$ cat src/rtl/register_file_2r1w.sv
// Two-read/one-write register file with registered reads, optional write-to-read
// bypass, optional hardwired-zero register 0, and a per-register pending scoreboard.
module register_file_2r1w #(
  parameter int ADDRESS_LEN = 4,
  parameter int DATA_LEN    = 16,
  parameter int ZERO_REG    = 0,
  parameter int BYPASS      = 1
) (
  input  logic                   clk,
  input  logic                   rst,
  input  logic                   rf_wr_en,
  input  logic [ADDRESS_LEN-1:0] wr_addr,
  input  logic [DATA_LEN-1:0]    wr_data,
  input  logic                   rd_en_a,
  input  logic [ADDRESS_LEN-1:0] rd_addr_a,
  output logic [DATA_LEN-1:0]    rd_data_a,
  output logic                   rd_valid_a,
  output logic                   pend_a,
  input  logic                   rd_en_b,
  input  logic [ADDRESS_LEN-1:0] rd_addr_b,
  output logic [DATA_LEN-1:0]    rd_data_b,
  output logic                   rd_valid_b,
  output logic                   pend_b,
  input  logic                   pend_set_en,
  input  logic [ADDRESS_LEN-1:0] pend_set_addr
);

  localparam int DEPTH = 2 ** ADDRESS_LEN;
  localparam logic [ADDRESS_LEN-1:0] ADDR_ZERO = {ADDRESS_LEN{1'b0}};
  localparam logic [DEPTH-1:0]       ONE_HOT_0 = {{(DEPTH-1){1'b0}}, 1'b1};

  logic [DATA_LEN-1:0] mem_r [DEPTH];
  logic [DEPTH-1:0]    pend_r;
  logic [DEPTH-1:0]    pend_next_s;
  logic [DEPTH-1:0]    clr_mask_s;
  logic [DEPTH-1:0]    set_mask_s;
  logic                wr_ok_s;
  logic                set_ok_s;
  logic [DATA_LEN-1:0] rd_data_a_s;
  logic [DATA_LEN-1:0] rd_data_b_s;
  logic                rd_pend_a_s;
  logic                rd_pend_b_s;

  // Qualify write/set against the hardwired-zero register and build the next pending vector
  always_comb begin
    wr_ok_s  = rf_wr_en    & ~((ZERO_REG == 1) && (wr_addr == ADDR_ZERO));
    set_ok_s = pend_set_en & ~((ZERO_REG == 1) && (pend_set_addr == ADDR_ZERO));
    clr_mask_s = wr_ok_s  ? (ONE_HOT_0 << wr_addr)       : {DEPTH{1'b0}};
    set_mask_s = set_ok_s ? (ONE_HOT_0 << pend_set_addr) : {DEPTH{1'b0}};
    // Set is applied after clear so a same-cycle set on the written register wins
    pend_next_s = (pend_r & ~clr_mask_s) | set_mask_s;
  end

  // Port A read mux: zero register, then bypass, then stored state
  always_comb begin
    rd_data_a_s = mem_r[rd_addr_a];
    rd_pend_a_s = pend_r[rd_addr_a];
    if ((ZERO_REG == 1) && (rd_addr_a == ADDR_ZERO)) begin
      rd_data_a_s = {DATA_LEN{1'b0}};
      rd_pend_a_s = 1'b0;
    end else if ((BYPASS == 1) && rf_wr_en && (rd_addr_a == wr_addr)) begin
      rd_data_a_s = wr_data;
      rd_pend_a_s = pend_next_s[rd_addr_a];
    end else begin
      rd_data_a_s = mem_r[rd_addr_a];
      rd_pend_a_s = pend_r[rd_addr_a];
    end
  end

  // Port B read mux: identical to port A
  always_comb begin
    rd_data_b_s = mem_r[rd_addr_b];
    rd_pend_b_s = pend_r[rd_addr_b];
    if ((ZERO_REG == 1) && (rd_addr_b == ADDR_ZERO)) begin
      rd_data_b_s = {DATA_LEN{1'b0}};
      rd_pend_b_s = 1'b0;
    end else if ((BYPASS == 1) && rf_wr_en && (rd_addr_b == wr_addr)) begin
      rd_data_b_s = wr_data;
      rd_pend_b_s = pend_next_s[rd_addr_b];
    end else begin
      rd_data_b_s = mem_r[rd_addr_b];
      rd_pend_b_s = pend_r[rd_addr_b];
    end
  end

  // Storage, pending vector and registered read outputs
  always_ff @(posedge clk) begin
    if (rst) begin
      for (int i = 0; i < DEPTH; i++) begin
        mem_r[i] <= {DATA_LEN{1'b0}};
      end
      pend_r     <= {DEPTH{1'b0}};
      rd_data_a  <= {DATA_LEN{1'b0}};
      rd_data_b  <= {DATA_LEN{1'b0}};
      rd_valid_a <= 1'b0;
      rd_valid_b <= 1'b0;
      pend_a     <= 1'b0;
      pend_b     <= 1'b0;
    end else begin
      if (wr_ok_s) begin
        mem_r[wr_addr] <= wr_data;
      end
      pend_r     <= pend_next_s;
      rd_valid_a <= rd_en_a;
      rd_valid_b <= rd_en_b;
      if (rd_en_a) begin
        rd_data_a <= rd_data_a_s;
        pend_a    <= rd_pend_a_s;
      end
      if (rd_en_b) begin
        rd_data_b <= rd_data_b_s;
        pend_b    <= rd_pend_b_s;
      end
    end
  end

endmodule

$ cat config.mk
export PLATFORM = asap7
export DESIGN_NAME = register_file_2r1w
export DESIGN_NICKNAME = d
export VERILOG_FILES = /design/src/rtl/register_file_2r1w.sv
export SDC_FILE = /design/constraint.sdc
export NUM_CORES = 1
export LEC_CHECK = 0
export CAP_MARGIN = 20
export CORE_ASPECT_RATIO = 1.25
export CORE_MARGIN = 0.75
export CORE_UTILIZATION = 61
export CORNER = TC
export CTS_CLUSTER_DIAMETER = 50
export CTS_CLUSTER_SIZE = 10
export DETAILED_ROUTE_END_ITERATION = 6
export DONT_BUFFER_PORTS = 1
export GPL_ROUTABILITY_DRIVEN = 0
export GPL_TIMING_DRIVEN = 0
export PLACE_DENSITY = 0.79
export SYNTH_ARGS = -nofsm -noshare
export SYNTH_HDL_FRONTEND = slang
export SYNTH_SLANG_ARGS = --single-unit
$ cat constraint.sdc
# times in ps, capacitances in fF
create_clock -name clk -period 340 [get_ports clk]
set_clock_uncertainty 15 [all_clocks]
set_input_delay 68 -clock clk [delete_from_list [all_inputs] [get_ports clk]]
set_output_delay 68 -clock clk [all_outputs]
set_load 3 [all_outputs]
==> summary.md, run 1 <==
| Metric | Value |
|---|---|
| M2 WL | 2660 µm |
| Worst setup EP type | flop |
| CTS resizes | 0 |
| Critical Path RT | 409 ps |
| Antenna Cells | 0 |
| Setup ws final | 20.1 ps |
| Die area | 512 µm² |
| #FFs+latches synth | 308 |
| Hold endpoint | rd_data_b[11] |
| Leakage | 0.270 µW |
| MaxCap Viol Count | 0 |
| Worst vdd ir | 4.06 mV |
| Antenna-violating nets left | 0 |
| Worst R2R End | rd_data_a[8] |
| Relative slew slack | 71.1% |
| Vias per cell | 9.54 |
| TritonCTS buffer count | 36 |
| DRT Pass-1 Iters | 5 |
| Pre-CTS WS | -34.3 ps |
| WHS Path Cells | 2 |
| Final min period | 320 ps |
| First-pass GRT wire length | 13,400 µm |
| Reg2Reg Setup Slack | 20 ps |
| Asr flop ratio synth | 0% |
| RSZ-0062 raised after global routing | no |
| Worst flop-to-flop path startpoint | mem_r[7][8] |
| Reg2reg path depth | 7 |
| Worst hold margin | 0.934 ps |
| Worst Path Arrival | 389 ps |
| Die width | 20.4 µm |
| Least-Margin Pin Slew | 92.3 ps |
| Layout Utilization | 65.9% |
| Cell Area, Synth | 272 µm² |
| Vias in the first global route | 20,200 |
| Core Rows | 87 |
| Via count | 24,200 |
| Die H | 25.1 µm |
| I/O Buffers | 0 |
| Avg Synthesized Cell Area | 0.119 µm² |
| Max H-tree Level | 2 |
| Clock tree buffer depth | 3 |
| Hold_sp | wr_data[11] |
| Top cells by area, synth | DFFHQNx1 (33%), OA211x2 (24%), NAND2x1 (15%) |
| Clk sink count | 308 |
| CTS Root Cell | BUFx8 |
| CTS tree | done |
| Count leader, synth | OA211x2 |
| Synth Instances | 2,287 |
| Initial Utilization | 61.5% |
| Post-DP Area | 277 µm² |
| Drt total wl | 9830 µm |
| CP Class | reg2reg |
| Syn Nets | 2,325 |
| Nets | 2,400 |
| CP Launch Type | flop |
| Slew Viols, Final | 0 |
| Top cell type by total area after synthesis | DFFHQNx1 |
| Total core area | 443 µm² |
| Clk pin slew, worst setup/hold paths | 11 ps |
| Seq/Total Area, Yosys | 33.0% |
| Setup violators final | 0 |
| M4 routed WL | 1790 µm |
| Area growth from synthesis to layout | 7.25% |
| M3 routed WL | 4530 µm |
| Post-synth top area share | 33.0% |
| Period utilization | 94.1% |
| DRC | 0 |
| Main synth FF type | DFFHQNx1 |
| Clock Latency Late Sink | 95 ps |
| GR Util All Layers | 22.3% |
| Fmax | 3130 MHz |
| Distinct cells, synth | 34 |
| Run status | finished, final reports clean |
| Post-DP HPWL | 7230 µm |
| Design Area, Final | 292 µm² |
| GRT overflow | 0 |
| Hold Fails Final Rpt | 0 |
| Pwr/cell area | 9590 mW/mm² |
| Per-cell routed wire length | 3.87 µm |
| Initial drt markers | 788 |
| Largest net degree at the start of global routing | 11 |
| Post-synth top cells | OA211x2 (566), NAND2x1 (479), DFFHQNx1 (308) |
| Hold Path Class | in2reg |
| Share of layout cells above drive strength 1 | 41.9% |
| Ports | 74 |
| Synth Warn # | 1 |
| CP max FO | 3 |
## power breakdown
| group | internal, µW | total, µW | switching [µW] |
|---|---|---|---|
| registers | 1130 | 1160 | 29.4 |
| logic | 208 | 474 | 266 |
| clock network | 718 | 1170 | 448 |
## registers in the layout, summed over array words and instances (netlist names)
register    count
pend_b          1
pend_r         16
mem_r         256
pend_a          1
rd_data_a      16
rd_valid_b      1
rd_data_b      16
rd_valid_a      1
## cell families (layout without fill, tap and decap cells)
family                 after synthesis  after routing  synth area share [%]
AND/OR/NAND/NOR                    826            826                  26.8
AO/OA/AOI/OAI                      696            696                  29.3
buffers and inverters              453            530                  10.6
flip-flops                         308            308                  33.0
XOR/XNOR                             4              4                 0.241
## area by class of cell
| class | instances | area, µm² |
|---|---|---|
| multi-input combinational | 1526 | 154 |
| fill | 2407 | 151 |
| sequential | 308 | 89.8 |
| buffer | 243 | 19.6 |
| clock buffer | 39 | 11.6 |
| inverter | 210 | 9.24 |
| tap | 174 | 5.07 |
| timing repair buffer | 37 | 2.70 |
| clock inverter | 1 | 0.379 |
## stage by stage
stage | total power, µW | setup TNS, ps | cells
2_1_floorplan | 1540 | 0 | 2287
3_3_place_gp | 1620 | -812 | 2461
3_5_place_dp | 1620 | -859 | 2461
4_1_cts | 2770 | 0 | 2535
5_1_grt | 2830 | 0 | 2538
6_report | 2800 | 0 | 2538
## worst max-delay path, stage by stage, from the launching register on
cell	delay (ps)
DFFHQNx1	76
NAND2x1	14
OA211x2	38
OR3x1	32
OA211x2	39
OR3x1	33
OA211x2	37
OA21x2	24
## how the worst max path moves through the flow
| stage | start | to | slack [ps] | cells after the start |
|---|---|---|---|---|
| 2_1_floorplan | rd_addr_b[1] | rd_data_b[7] | 9 | 10 |
| 3_3_place_gp | rd_addr_a[0] | rd_data_a[6] | -32 | 10 |
| 3_5_place_dp | rd_addr_a[0] | rd_data_a[13] | -34 | 10 |
| 4_1_cts | mem_r[7][8] | rd_data_a[8] | 24 | 7 |
| 5_1_grt | mem_r[7][8] | rd_data_a[8] | 21 | 7 |
| 6_report | mem_r[7][8] | rd_data_a[8] | 20 | 7 |
## placed cells by master (no fill, tap or decap), types with 6 or more instances in the layout
| master | count |
|---|---|
| OA211x2 | 566 |
| NAND2x1 | 479 |
| DFFHQNx1 | 308 |
| BUFx2 | 235 |
| INVx1 | 206 |
| OR3x1 | 152 |
| NOR2x1 | 61 |
| AND3x1 | 43 |
| AO21x1 | 42 |
| OR2x2 | 36 |
| OA21x2 | 34 |
| BUFx16f | 33 |
| BUFx3 | 24 |
| AND2x2 | 24 |
| AOI21x1 | 17 |
| OAI21x1 | 16 |
| BUFx4f | 14 |
| OR4x1 | 13 |
| AO22x1 | 8 |
| AND5x1 | 8 |
| AO32x1 | 6 |
## metal layers
metal	GRT usage, %	part of all wire, %
M2	44.5	27
M3	44.1	46
M4	9.85	18
M5	10.9	8.3
M6	0.0505	0.25
M7	0.161	0.081
## timing repair
item                                   4_1_cts  5_1_grt
endpoints found under the hold margin       96        3
setup buffers                                0        0
hold buffers                                34        3
Note: power is estimated with default switching activity, not from simulation.
==> run 2, diff against run 1 <==
PLACE_DENSITY = not set   (was 0.79)
PLACE_DENSITY_LB_ADDON = 0.2   (was not set)
==> run 2 against run 1 <==
Compared with the run above:
- wire length is 0.95% higher
- highest routed layer unchanged
- final cell count is 0.35% higher
- sequential cell count stayed put
- critical endpoint is now rd_data_a[10]
- clock power hardly changed
- combinational power is 1% higher
- via count is 2.1% higher
- global-route usage is 0.13 points higher
- critical path depth stayed put
- sequential share of layout area is 0.069 points lower
- setup slack better by 2.6 ps
- register-to-register slack better by 3 ps
==> summary.md, run 2 (synthesis gave the netlist of run 1 again) <==
| Metric | Value |
|---|---|
| CTS tree | done |
| Area growth from synthesis to layout | 7.49% |
| CTS Root Cell | BUFx8 |
| Largest net degree at the start of global routing | 11 |
| # fillers | 2,420 |
| MaxCap Viol Count | 0 |
| Clock tree buffer depth | 3 |
| Per-cell routed wire length | 3.90 µm |
| Post-DP HPWL | 7230 µm |
| Least-Margin Pin Slew | 106 ps |
| Cell Count, Final, Fillers Out | 2,547 |
| Final min period | 317 ps |
| Sequential power share | 41.3% |
| Core Rows | 87 |
| Slew Viols, Final | 0 |
| Crit-path cells | NAND2x1 > OA211x2 > OR3x1 > OA211x2 > OR3x1 > OA211x2 > OA21x2 |
| Antenna Cells | 0 |
| Switching share of power | 26.7% |
| Int Power | 2060 µW |
| Clk pin slew, worst setup/hold paths | 11 ps |
| WHS Path Cells | 2 |
| Placed insts | 2,461 |
| Relative slew slack | 66.9% |
| Post-CTS Hold Buffers | 31 |
| Number of flip-flops in the largest register | 256 |
| Worst vdd ir | 4.10 mV |
| Clock Latency Late Sink | 99 ps |
| CP max stage delay | 71 ps |
| Critical Path RT | 409 ps |
| Most frequent cells in the layout | OA211x2 (566), NAND2x1 (479), DFFHQNx1 (308), BUFx2 (244), INVx1 (206) |
| Die area | 512 µm² |
| Hold Fails Final Rpt | 0 |
| Worst flop-to-flop path startpoint | mem_r[5][10] |
| Period utilization | 93.3% |
| Die width | 20.4 µm |
| Clock Power Share | 41.6% |
| TritonCTS buffer count | 36 |
| DRC | 0 |
| Hold_sp | wr_data[5] |
| Run status | finished, final reports clean |
| GR Util All Layers | 22.4% |
| CP Launch Type | flop |
| Fmax | 3150 MHz |
| CP delay by family, top | compound AO/OA/AOI/OAI gates |
| Worst Path Arrival | 386 ps |
| Total core area | 443 µm² |
| Antenna-violating nets left | 0 |
| Reg area | 89.8 µm² |
| Design Area, Final | 293 µm² |
| Share of layout cells above drive strength 1 | 42.1% |
| Hold endpoint | mem_r[1][5] |
| Initial Utilization | 61.5% |
| Comb pwr share | 17.1% |
| Ports | 74 |
| WP buf/inv | 0 |
| Leakage | 0.271 µW |
| Die H | 25.1 µm |
| Post-DP Area | 277 µm² |
| RSZ-0062 raised after global routing | no |
| I/O Buffers | 0 |
| Pwr/cell area | 9590 mW/mm² |
| Switch Pwr | 749 µW |
| Vias in the first global route | 20,600 |
| Vias per cell | 9.71 |
| Setup violators final | 0 |
| Commonest non-fill, non-tap cell in the layout | OA211x2 |
| Via count | 24,700 |
| Most common cell on crit path | OA211x2 |
| Worst setup EP type | flop |
| Post-route setup TNS | 0 ps |
| Reg2reg path depth | 7 |
| Post-CTS setup buffers | 0 |
| CP max stage cell | DFFHQNx1 |
| CTS resizes | 0 |
| Worst R2R End | rd_data_a[10] |
| First-pass GRT wire length | 13,500 µm |
| DRT Pass-1 Iters | 6 |
| Drt total wl | 9930 µm |
| Max H-tree Level | 2 |
| Largest register by flop count | mem_r |
| Nets | 2,409 |
| Clk sink count | 308 |
| CP Class | reg2reg |
| Initial drt markers | 919 |
| GRT overflow | 0 |
| Reg2Reg Setup Slack | 23 ps |
| Hold Path Class | in2reg |
| Multi-input gate area | 154 µm² |
| CP max FO | 3 |
## run 2: changes by cell type in the layout (fill, tap and decap cells not counted)
cell / previous run / this run
BUFx2: 235 / 244
## run 2: power by group through the flow
stage               clock, µW  sequential [µW]  combinational, µW
floorplan                   0             1180                363
global placement            0             1180                438
finish                   1170             1160                480
detailed placement          0             1180                442
global route             1190             1160                483
CTS                      1160             1160                457
## run 2: worst reg2reg max path: cells and delay by family (launching register included)
kind               cells  stage delay [ps]
and+or+nand+nor        3               82
DFF                    1               71
AOI/OAI and AO/OA      4              139
## run 2: worst max path at each step
stage / from / endpoint / slack (ps) / cells after the start
finish: mem_r[5][10] / rd_data_a[10] / 23 / 7
global route: mem_r[7][11] / rd_data_a[11] / 24 / 7
CTS: mem_r[7][8] / rd_data_a[8] / 30 / 7
detailed placement: rd_addr_a[0] / rd_data_a[6] / -32 / 10
global placement: rd_addr_a[0] / rd_data_a[6] / -31 / 10
floorplan: rd_addr_b[1] / rd_data_b[7] / 9 / 10
## run 2: layout make-up
class / count / share of cell area [%]
Clock inverter: 1 / 0.130
Sequential cell: 308 / 30.7
Tap cell: 174 / 1.73
Buffer: 243 / 6.69
Inverter: 210 / 3.16
Multi-Input combinational cell: 1526 / 52.5
Clock buffer: 39 / 3.96
Timing Repair Buffer: 46 / 1.15
## run 2: routing by layer
metal / vias to the layer above / routed length, µm / global-route usage (%)
M1: 8136 / - / -
M7: - / 3 / 0
M6: 4 / 31 / 0
M3: 3187 / 4520 / 44.3
M4: 649 / 1860 / 10.3
M5: 38 / 869 / 11.4
M2: 12700 / 2650 / 44.3
## run 2: through the flow
step	total power (µW)	hold WS, ps	utilization, %	setup slack (ps)
detailed placement	1620	57.2	62.6	-32.0
finish	2810	1.27	66.1	22.7
global placement	1620	56.9	62.6	-30.6
CTS	2770	0.236	65.8	30.0
floorplan	1540	55.2	-	9.29
global route	2830	-0.807	66.1	24.2
==> run 3, diff against run 2 <==
ABC_AREA = 1   (was not set)
CORE_ASPECT_RATIO = not set   (was 1.25)
REMOVE_ABC_BUFFERS = 1   (was not set)
==> run 3 against run 2 <==
Compared with the run above:
- the run now ends with setup timing unresolved
- cell area shrank 11%
- non-clock buffer count shrank 216
- sequential cell count is the same
- critical endpoint is now rd_data_b[11]
- clock-buffer cell count shrank 1
- first-iteration DRC count shrank 50%
- critical path depth grew 2
- synthesized area shrank 4.7%
- sequential share of layout area grew 3.8 points
- sequential power shrank 3%
- core utilization shrank 4.5 points
- global-route usage shrank 4.8 points
==> summary.md, run 3 <==
| Metric | Value |
|---|---|
| Run status | finished with violations |
| Failing checks | setup timing |
| First-pass GRT wire length | 10,500 µm |
| Final min period | 375 ps |
| Hold Path Class | in2reg |
| CP Launch Type | input port |
| Worst Path Arrival | 445 ps |
| Hold Fails Final Rpt | 0 |
| Die H | 22.1 µm |
| DRC | 0 |
| Drt total wl | 7280 µm |
| CP max stage cell | INVx5 |
| Largest net degree at the start of global routing | 147 |
| Grt M3 use | 35.5% |
| Fmax | 2660 MHz |
| MaxCap Viol Count | 0 |
| CP Class | in2reg |
| M2 global-route usage | 41.2% |
| CP max FO | 126 |
| Max H-tree Level | 2 |
| Leakage | 0.220 µW |
| Design Area, Final | 260 µm² |
| Clk pin slew, worst setup/hold paths | 15 ps |
| Critical Path RT | 410 ps |
| Synth Warn # | 1 |
| Number of flip-flops in the largest register | 256 |
| CTS tree | done |
| Avg Synthesized Cell Area | 0.120 µm² |
| Post-synth top area share | 34.6% |
| Relative slew slack | 8.26% |
| Commonest non-fill, non-tap cell in the layout | AO21x1 |
| Slew Viols, Final | 0 |
| Initial drt markers | 455 |
| Worst setup EP type | flop |
| Die width | 22.1 µm |
| Busiest layer in global routing | M2 |
| Top cell type by total area after synthesis | DFFHQNx1 |
| #FFs+latches synth | 308 |
| Worst vdd ir | 3.22 mV |
| GRT overflow | 0 |
| Reg area | 89.8 µm² |
| CP delay by family, top | compound AO/OA/AOI/OAI gates |
| RSZ-0062 raised after global routing | no |
| Setup ws final | -35.4 ps |
| M4 GRT Util | 6.46% |
| Post-DP Area | 248 µm² |
| Layout Utilization | 61.6% |
| Seq/Total Area, Yosys | 34.6% |
| Nets | 2,110 |
| # fillers | 2,291 |
| Post-CTS setup buffers | 0 |
| CP max stage delay | 103 ps |
| Main synth FF type | DFFHQNx1 |
| Total core area | 422 µm² |
| Cell Area, Synth | 259 µm² |
| Placed insts | 2,118 |
| Crit-path cells | INVx5 > AO21x1 > AO21x1 > AO21x1 > AO21x1 > NAND2x1 > OAI22x1 > AOI21x1 > BUFx2 |
| I/O Buffers | 0 |
| Ports | 74 |
| Most frequent cells in the layout | AO21x1 (479), DFFHQNx1 (308), INVx1 (307), AO22x1 (244), OA21x2 (209) |
| Distinct cells, synth | 34 |
| Top cells by area, synth | DFFHQNx1 (35%), AO21x1 (16%), AO22x1 (12%) |
| Core Rows | 76 |
| TritonCTS buffer count | 36 |
| Clock Latency Late Sink | 102 ps |
| Largest register by flop count | mem_r |
| Share of layout cells above drive strength 1 | 19.8% |
| Per-cell routed wire length | 3.27 µm |
| Area growth from synthesis to layout | 0.293% |
| Reg2Reg Setup Slack | 81 ps |
| Clock tree buffer depth | 3 |
| DRT Pass-1 Iters | 6 |
| Asr flop ratio synth | 0% |
| Vias per cell | 9.23 |
| GR Util All Layers | 17.7% |
| Via count | 20,600 |
| Post-synth top cells | AO21x1 (479), DFFHQNx1 (308), INVx1 (308) |
| Pwr/cell area | 8510 mW/mm² |
| Synth Instances | 2,163 |
| Post-DP HPWL | 3860 µm |
| Pre-CTS WS | -96.9 ps |
| Setup violators final | 16 |
| Clk sink count | 308 |
| CTS Root Cell | BUFx4 |
| WP buf/inv | 2 |
| Count leader, synth | AO21x1 |
| Initial Utilization | 61.4% |
| Least-Margin Pin Slew | 294 ps |
| Post-route setup TNS | -247 ps |
| Period utilization | 110% |
| Cell Count, Final, Fillers Out | 2,226 |
| Antenna Cells | 0 |
| Multi-input gate area | 138 µm² |
| Vias in the first global route | 18,100 |
| Die area | 489 µm² |
| Antenna-violating nets left | 0 |
| Most common cell on crit path | AO21x1 |
==> run 3: per-layer routing <==
layer / up-vias / wire length [µm]
M7: - / 2
M6: 2 / 1
M5: 7 / 198
M4: 196 / 1260
M3: 2005 / 3410
M2: 11100 / 2410
M1: 7290 / -
==> run 3: cells by family (layout without fill, tap and decap cells) <==
| kind of cell | after synthesis | in the layout | share of synthesized area [%] |
|---|---|---|---|
| XOR/XNOR | 7 | 7 | 0.444 |
| flip-flops | 308 | 308 | 34.6 |
| buffers and inverters | 522 | 433 | 12.2 |
| AND/OR/NAND/NOR | 237 | 237 | 8.42 |
| AO/OA/AOI/OAI | 1089 | 1089 | 44.3 |
==> run 3: area by class of cell <==
class | count | share of cell area, %
Clock inverter | 2 | 0.0561
Clock buffer | 38 | 2.39
Inverter | 320 | 5.62
Sequential cell | 308 | 34.5
Tap cell | 152 | 1.70
Timing Repair Buffer | 73 | 2.71
Multi-Input combinational cell | 1333 | 53.0
==> run 3: metrics by stage <==
| step | hold slack [ps] | total power, µW |
|---|---|---|
| after global routing | 0.716 | 2250 |
| final | 3.14 | 2210 |
| after global placement | 50.9 | 1480 |
| after floorplan | 49.3 | 1430 |
| after detailed placement | 51.0 | 1490 |
| after CTS | 0.308 | 2200 |
==> run 3: report_power, final <==
group,switching (µW),internal (µW)
logic,201,173
registers,12.7,1110
clock network,368,352
==> run 3: worst reg2reg max path: stages, from the launching register on <==
cell and delay, ps:
DFFHQNx1 49, INVx1 17, OA21x2 25, OA21x2 22
OR3x1 17, AND3x1 28, OAI22x1 16, BUFx2 25
AOI21x1 11, BUFx2 21
==> run 3: final timing paths <==
| path | depth (start not counted) | end | start |
|---|---|---|---|
| max | 9 | rd_data_b[11] | rd_addr_b[0] |
| min | 2 | rd_data_a[14] | rd_en_a |
| max reg2reg | 9 | rd_data_a[15] | mem_r[4][15] |
| min reg2reg | 2 | rd_data_b[8] | rd_data_b[8] |
==> run 3: timing repair <==
| action | 4_1_cts | 5_1_grt |
|---|---|---|
| resized for setup | 0 | 3 |
| hold endpoints to repair | 301 | 6 |
| setup endpoints to repair | 0 | 16 |
| hold buffers | 62 | 4 |
